$ cat config.mk
export PLATFORM = asap7
export DESIGN_NAME = write_back
export DESIGN_NICKNAME = d
export VERILOG_FILES = /design/src/rtl/write_back.sv
export SDC_FILE = /design/constraint.sdc
export NUM_CORES = 1
export LEC_CHECK = 0
export BUFFER_PORTS_ARGS = -buffer_cell BUFx2_ASAP7_75t_R
export CAP_MARGIN = 15
export CORE_ASPECT_RATIO = 1.1
export CORE_MARGIN = 1.5
export CORE_UTILIZATION = 45
export CORNER = TC
export DETAILED_ROUTE_END_ITERATION = 8
export GPL_TIMING_DRIVEN = 0
export PLACE_DENSITY = 0.75
export SYNTH_ARGS = -nofsm -noshare
export SYNTH_HDL_FRONTEND = slang
export SYNTH_SLANG_ARGS = --single-unit
$ cat constraint.sdc
# times in ps, capacitances in fF
create_clock -name clock -period 910 [get_ports clock]
set_input_delay 0 -clock clock [delete_from_list [all_inputs] [get_ports clock]]
set_output_delay 0 -clock clock [all_outputs]
set_load 2 [all_outputs]
$ cat src/rtl/write_back.sv
// Final pipeline stage. Commits one execute bundle per handshake to the register file
// (with an optional second cycle for a high word) or to data memory, and reports retirement.
module write_back #(
  parameter int FLAGS_LSB       = 27,
  parameter int REG_INDEX_WIDTH = 5
) (
  input  logic                       clock,
  input  logic                       reset_n,
  input  logic                       in_valid,
  output logic                       in_hold,
  input  logic [31:0]                pc,
  input  logic [REG_INDEX_WIDTH-1:0] target_register,
  input  logic                       is_writing_memory,
  input  logic [3:0]                 flags,
  input  logic [31:0]                target_value,
  input  logic                       has_upper_value,
  input  logic [31:0]                upper_value,
  input  logic [31:0]                adjustment_value,
  input  logic                       has_flushed,
  input  logic [31:0]                address_base,
  output logic                       rf_write_enable,
  output logic [REG_INDEX_WIDTH-1:0] rf_write_index,
  output logic [31:0]                rf_write_value,
  output logic                       flags_write_enable,
  output logic [3:0]                 flags_value,
  output logic                       mem_write,
  output logic [31:0]                mem_address,
  output logic [31:0]                mem_writedata,
  input  logic                       mem_waitrequest,
  output logic                       retire_valid,
  output logic [31:0]                retire_pc
);

  // The parent places flags_value at FLAGS_LSB; the field must fit inside a 32-bit word.
  if (FLAGS_LSB < 0 || FLAGS_LSB + 4 > 32) begin : g_bad_flags_lsb
    $error("write_back: FLAGS_LSB out of range");
  end

  typedef enum logic [1:0] {
    S_IDLE  = 2'd0,
    S_UPPER = 2'd1,
    S_MEM   = 2'd2
  } state_e;

  localparam logic [REG_INDEX_WIDTH-1:0] IDX_ZERO = REG_INDEX_WIDTH'(0);
  localparam logic [REG_INDEX_WIDTH-1:0] IDX_ONE  = REG_INDEX_WIDTH'(1);

  state_e                       state_q;
  logic [REG_INDEX_WIDTH-1:0]   upper_index_q;
  logic [31:0]                  upper_value_q;
  logic                         upper_en_q;
  logic [31:0]                  pend_pc_q;

  logic                         rf_we_q;
  logic [REG_INDEX_WIDTH-1:0]   rf_index_q;
  logic [31:0]                  rf_value_q;
  logic                         flags_we_q;
  logic [3:0]                   flags_q;
  logic                         mem_write_q;
  logic [31:0]                  mem_address_q;
  logic [31:0]                  mem_writedata_q;
  logic                         retire_q;
  logic [31:0]                  retire_pc_q;

  logic [REG_INDEX_WIDTH-1:0]   next_index_d;
  logic [31:0]                  store_addr_d;

  assign next_index_d = target_register + IDX_ONE;
  assign store_addr_d = address_base + adjustment_value;
  assign in_hold      = (state_q != S_IDLE);

  // Commit FSM; strobes default low each cycle, memory request persists across MEM.
  always_ff @(posedge clock or negedge reset_n) begin
    if (!reset_n) begin
      state_q         <= S_IDLE;
      upper_index_q   <= IDX_ZERO;
      upper_value_q   <= 32'd0;
      upper_en_q      <= 1'b0;
      pend_pc_q       <= 32'd0;
      rf_we_q         <= 1'b0;
      rf_index_q      <= IDX_ZERO;
      rf_value_q      <= 32'd0;
      flags_we_q      <= 1'b0;
      flags_q         <= 4'd0;
      mem_write_q     <= 1'b0;
      mem_address_q   <= 32'd0;
      mem_writedata_q <= 32'd0;
      retire_q        <= 1'b0;
      retire_pc_q     <= 32'd0;
    end else begin
      rf_we_q    <= 1'b0;
      flags_we_q <= 1'b0;
      retire_q   <= 1'b0;
      case (state_q)
        S_IDLE: begin
          if (in_valid && !has_flushed) begin
            if (!is_writing_memory) begin
              rf_we_q    <= (target_register != IDX_ZERO);
              rf_index_q <= target_register;
              rf_value_q <= target_value;
              flags_we_q <= 1'b1;
              flags_q    <= flags;
              if (has_upper_value) begin
                state_q       <= S_UPPER;
                upper_index_q <= next_index_d;
                upper_value_q <= upper_value;
                upper_en_q    <= (target_register != IDX_ZERO) && (next_index_d != IDX_ZERO);
                pend_pc_q     <= pc;
              end else begin
                retire_q    <= 1'b1;
                retire_pc_q <= pc;
              end
            end else if (target_register == IDX_ZERO) begin
              // Failed compare-and-store: retires without touching memory.
              retire_q    <= 1'b1;
              retire_pc_q <= pc;
            end else begin
              mem_write_q     <= 1'b1;
              mem_address_q   <= store_addr_d;
              mem_writedata_q <= target_value;
              pend_pc_q       <= pc;
              state_q         <= S_MEM;
            end
          end
        end
        S_UPPER: begin
          rf_we_q     <= upper_en_q;
          rf_index_q  <= upper_index_q;
          rf_value_q  <= upper_value_q;
          retire_q    <= 1'b1;
          retire_pc_q <= pend_pc_q;
          state_q     <= S_IDLE;
        end
        S_MEM: begin
          if (!mem_waitrequest) begin
            mem_write_q <= 1'b0;
            retire_q    <= 1'b1;
            retire_pc_q <= pend_pc_q;
            state_q     <= S_IDLE;
          end
        end
        default: begin
          mem_write_q <= 1'b0;
          state_q     <= S_IDLE;
        end
      endcase
    end
  end

  assign rf_write_enable    = rf_we_q;
  assign rf_write_index     = rf_index_q;
  assign rf_write_value     = rf_value_q;
  assign flags_write_enable = flags_we_q;
  assign flags_value        = flags_q;
  assign mem_write          = mem_write_q;
  assign mem_address        = mem_address_q;
  assign mem_writedata      = mem_writedata_q;
  assign retire_valid       = retire_q;
  assign retire_pc          = retire_pc_q;

endmodule

==> run summary <==
The run finished with clean final reports. The synthesized area per cell came out at approximately 0.14 sq um. In this run, distinct cell masters in the synthesized netlist total 42. The placed cell count is 1890. Summed over all nets, wire length on M4 after detailed routing comes to roughly 660 microns.

The die covers around 500 sq um. The kind of end point of the critical path is a flop. The CTS H-tree depth is 1. The I/O pin count is between 300 and 400.

The combinational fraction of design power came out at ~41%. The layout overhead on the synthesized area is 54.7%. The wire length of the first global-routing pass came out at approximately 7500 microns. Setup violations remaining at the end of the flow were counted as 0. The post-route cell area is 270 sq um. The routed design uses approximately 2900 microns of M3 wire. For the worst-skew pair, the clock arrives at the later sink with an insertion delay of 103 ps.

Net switching is between 30% and 40% of the power. The worst path arrival time is ~480 ps. The via count of the first global-routing pass came out at ~14000. Across the VDD grid, the largest voltage drop is around 1.4 mV. The effective utilization at floorplan came out at 45.3%. The post-route setup TNS came out at 0 ps. In this run the power density over the cells is ~3900 nW/um^2. In this run the tool buffered the top-level ports with around 320 buffer cells. The slew of the pin with the lowest slew margin is about 160 ps. The internal power consumption is between 0.0007 and 0.0008 W. Summed over all layers, the routed wires come to between 5000 and 6000 microns. The maximum fanout encountered on the critical timing path is 10. The placement-stage cell area came out at 212 sq um. The repair_antennas step left the layout with diodes totalling 0.

Between clock sinks in the finished design, the worst skew comes to about 10 ps. The final non-filler cell total is 2632. The number of buffers on the longest clock path is 3. In the synthesized netlist, the number of instances is between 1000 and 1500. The upper clock frequency limit is between 2000 and 3000 MHz.

The worst register-to-register path has a depth of 10. Measured along the y axis, the die boundary spans between 20 and 25 microns. The startpoint type of the worst setup path is a flop. In the routed layout, each cell is associated on average with a via count of between 6 and 7. Dividing the detail-routed wire length by the instance count gives 2.13 microns. The total number of vias is 16811.

The number of cell rows came out at 76. The tree is rooted in a BUFx4_ASAP7_75t_R. The proportion of synthesized chip area in sequential cells came out at 46.3%. The number of warnings reported in the yosys synthesis log is 1. The number of buffers created by CTS is 25. Routability-driven placement finished with a final weighted congestion of between 0.5 and 0.6.

Cells with a size suffix above 1 make up 58.2% of the layout. Headroom to the max-slew limit came out at between 50% and 60%. The clock transition at the registers of the reported paths is between 15 and 20 ps. The critical path in this run is classified as reg2reg.

The hold path depth came out at 7. The total core area came out at roughly 380 sq um. The number of max-slew violations in the final report came to 0. Counting flops and latches in the post-synthesis netlist gives 213. The max-cap check violation count came out at 0. The width of the chip is 21.8 microns. The final critical path time including I/O delays and setup came out at about 400 ps. The first TritonRoute pass finished after 4 iterations. For this design the total switching power over the nets is between 0.0003 and 0.0004 W. The remaining number of nets flagged by the antenna check after routing is 0. The cell leakage power is between 150 and 200 nW. The cell area that synthesis handed to floorplanning was between 150 and 200 sq um. The worst reg-to-reg setup slack is between 500 and 600 ps. The sequential power share came out at roughly 38%. The critical path goes through NAND2x2 -> OR3x2 -> BUFx2 -> INVx3 -> NAND2x2 -> BUFx6f -> NAND2x2 -> BUFx2 -> AO21x1 -> BUFx2. The largest net degree at the start of global routing came out at 80. The path class of the tightest hold or removal check is in2reg. TritonCTS built the clock tree. The number of nets in the finished design is between 2000 and 3000.

The count of buffer and inverter cells on the critical path came out at 5. For this block, wires on M2 add up to between 1500 and 2000 microns. The post-route core utilization is a little over two thirds.

Broken down by cell family, the worst path's largest delay share belongs to buffers and inverters. The portion of the clock cycle consumed by the worst path in the final layout came out at a little over two fifths. The clock group share of total power came out at between 20 and 25%. Clock tree synthesis found a total of approximately 210 sinks.

For this block, the initial DRC count from the detailed router was ~280. The final count of hold timing violations came out at 0. The critical path crosses 10 cells after its start point. The total overflow reported by the global router is 0. The largest individual stage delay along the critical path comes from the cell DFFASRHQNx1_ASAP7_75t_R. The required time of the critical path is between 900 and 1000 ps. Once detailed placement completed, the half-perimeter wirelength came to between 3000 and 4000 microns. Setup repair after global routing left no endpoint under its margin. The global-route usage over all layers came out at approximately 11%. For this run, the slowest stage of the critical path takes around 87 ps. The most common library cell in the layout ignoring fill and taps is BUFx2_ASAP7_75t_R. The total DRC errors in the routed layout is 0. The top cell types in the final layout, fill and taps aside, are BUFx2_ASAP7_75t_R, DFFASRHQNx1_ASAP7_75t_R, TIEHIx1_ASAP7_75t_R.
==> cells in the mapped netlist (all sizes together) <==
| cell type | n | area [sq um] |
|---|---|---|
| OR5 | 1 | 0.117 |
| AO31 | 3 | 0.700 |
| OR2 | 12 | 1.05 |
| AO221 | 9 | 1.31 |
| XOR2 | 51 | 8.19 |
| OR4 | 2 | 0.204 |
| XNOR2 | 11 | 1.79 |
| AOI21 | 82 | 9.56 |
| AOI211 | 1 | 0.175 |
| AO32 | 3 | 0.350 |
| NOR2 | 70 | 6.12 |
| MAJ | 26 | 3.41 |
| OA21 | 40 | 4.08 |
| OR3 | 2 | 0.190 |
| DFFASRHQN | 213 | 80.7 |
| AND5 | 1 | 0.117 |
| TIEHI | 1 | 0.0437 |
| FA | 1 | 0.204 |
| OA211 | 76 | 8.86 |
| AND4 | 5 | 0.510 |
| OAI21 | 2 | 0.233 |
| AO21 | 143 | 12.5 |
| AND3 | 16 | 1.40 |
| AND2 | 99 | 8.66 |
| NOR3 | 1 | 0.160 |
| AO22 | 1 | 0.131 |
| AO211 | 2 | 0.467 |
| AOI221 | 2 | 0.408 |
| NAND2 | 113 | 10.1 |
| INV | 157 | 6.97 |
| NAND3 | 3 | 0.481 |
| BUF | 58 | 5.06 |
==> metrics by stage <==
step | power, W | worst slack (ps) | hold WS [ps]
after CTS | 0.00101 | 543 | -58.6
after detailed placement | 0.000734 | 556 | 17.6
after floorplan | 0.000623 | 603 | -21.2
final | 0.00106 | 511 | 3.29
after global routing | 0.00109 | 499 | -0.906
after global placement | 0.000731 | 520 | 24.8
==> worst min-delay path, cell delays in order <==
cell and delay, ps:
BUFx2_ASAP7_75t_R 15, BUFx2_ASAP7_75t_R 17, BUFx2_ASAP7_75t_R 17, BUFx2_ASAP7_75t_R 17, BUFx2_ASAP7_75t_R 17, AO21x1_ASAP7_75t_R 19
BUFx2_ASAP7_75t_R 17
==> path summary, 6_finish.rpt <==
check                               startpoint                end
worst max register to register      state_q[0]      pend_pc_q[25]
worst min-delay path            upper_value[2]   upper_value_q[2]
worst max-delay path                state_q[0]      pend_pc_q[25]
worst min register to register   retire_pc[22]      retire_pc[22]
max in group asynchronous              reset_n    mem_address[28]
min in group asynchronous              reset_n  mem_writedata[15]
==> sequential cells by signal, indices dropped and copies added (netlist names), 2 cells and up <==
signal	cells
flags_value	4
upper_index_q	5
state_q	2
upper_value_q	32
mem_address	32
mem_writedata	32
retire_pc	32
rf_write_index	5
pend_pc_q	32
rf_write_value	32
==> cells by family after synthesis <==
group | after synthesis | synth area share (%)
fa+ha+maj | 27 | 2.07
compound gates | 364 | 22.3
flops | 213 | 46.3
buf+inv | 215 | 6.90
xor+xnor | 62 | 5.73
other cells | 1 | 0.0251
simple gates | 325 | 16.7
==> power by group through the flow <==
stage	Sequential (W)	Combinational (W)	Clock, W
after CTS	0.000395	0.000390	0.000228
after global placement	0.000401	0.000330	0
after detailed placement	0.000400	0.000334	0
after floorplan	0.000394	0.000229	0
final	0.000398	0.000433	0.000230
after global routing	0.000401	0.000451	0.000240
==> area by class of cell <==
type | count | area (sq um)
tie | 213 | 9.32
fill | 1585 | 115
multi-input combinational | 778 | 81.5
clock buffer | 41 | 6.24
timing repair buffer | 1018 | 75.2
sequential | 213 | 80.7
buffer | 58 | 5.06
tap | 152 | 4.43
clock inverter | 2 | 0.190
inverter | 157 | 6.97
==> layer usage <==
layer | up-vias | part of all wire, % | global-route usage, %
M1 | 6256 | - | -
M2 | 8839 | 29 | 22.8
M3 | 1414 | 52 | 24.2
M4 | 298 | 12 | 3.62
M5 | 4 | 6.5 | 3.55
M6 | 0 | 0 | 0
M7 | - | 0 | 0
==> what timing repair did <==
item                                   in CTS  in global routing
endpoints found under the hold margin     426                166
hold buffers                              388                311
setup buffers                               0                  0
Power figures use the tool's default switching activity.
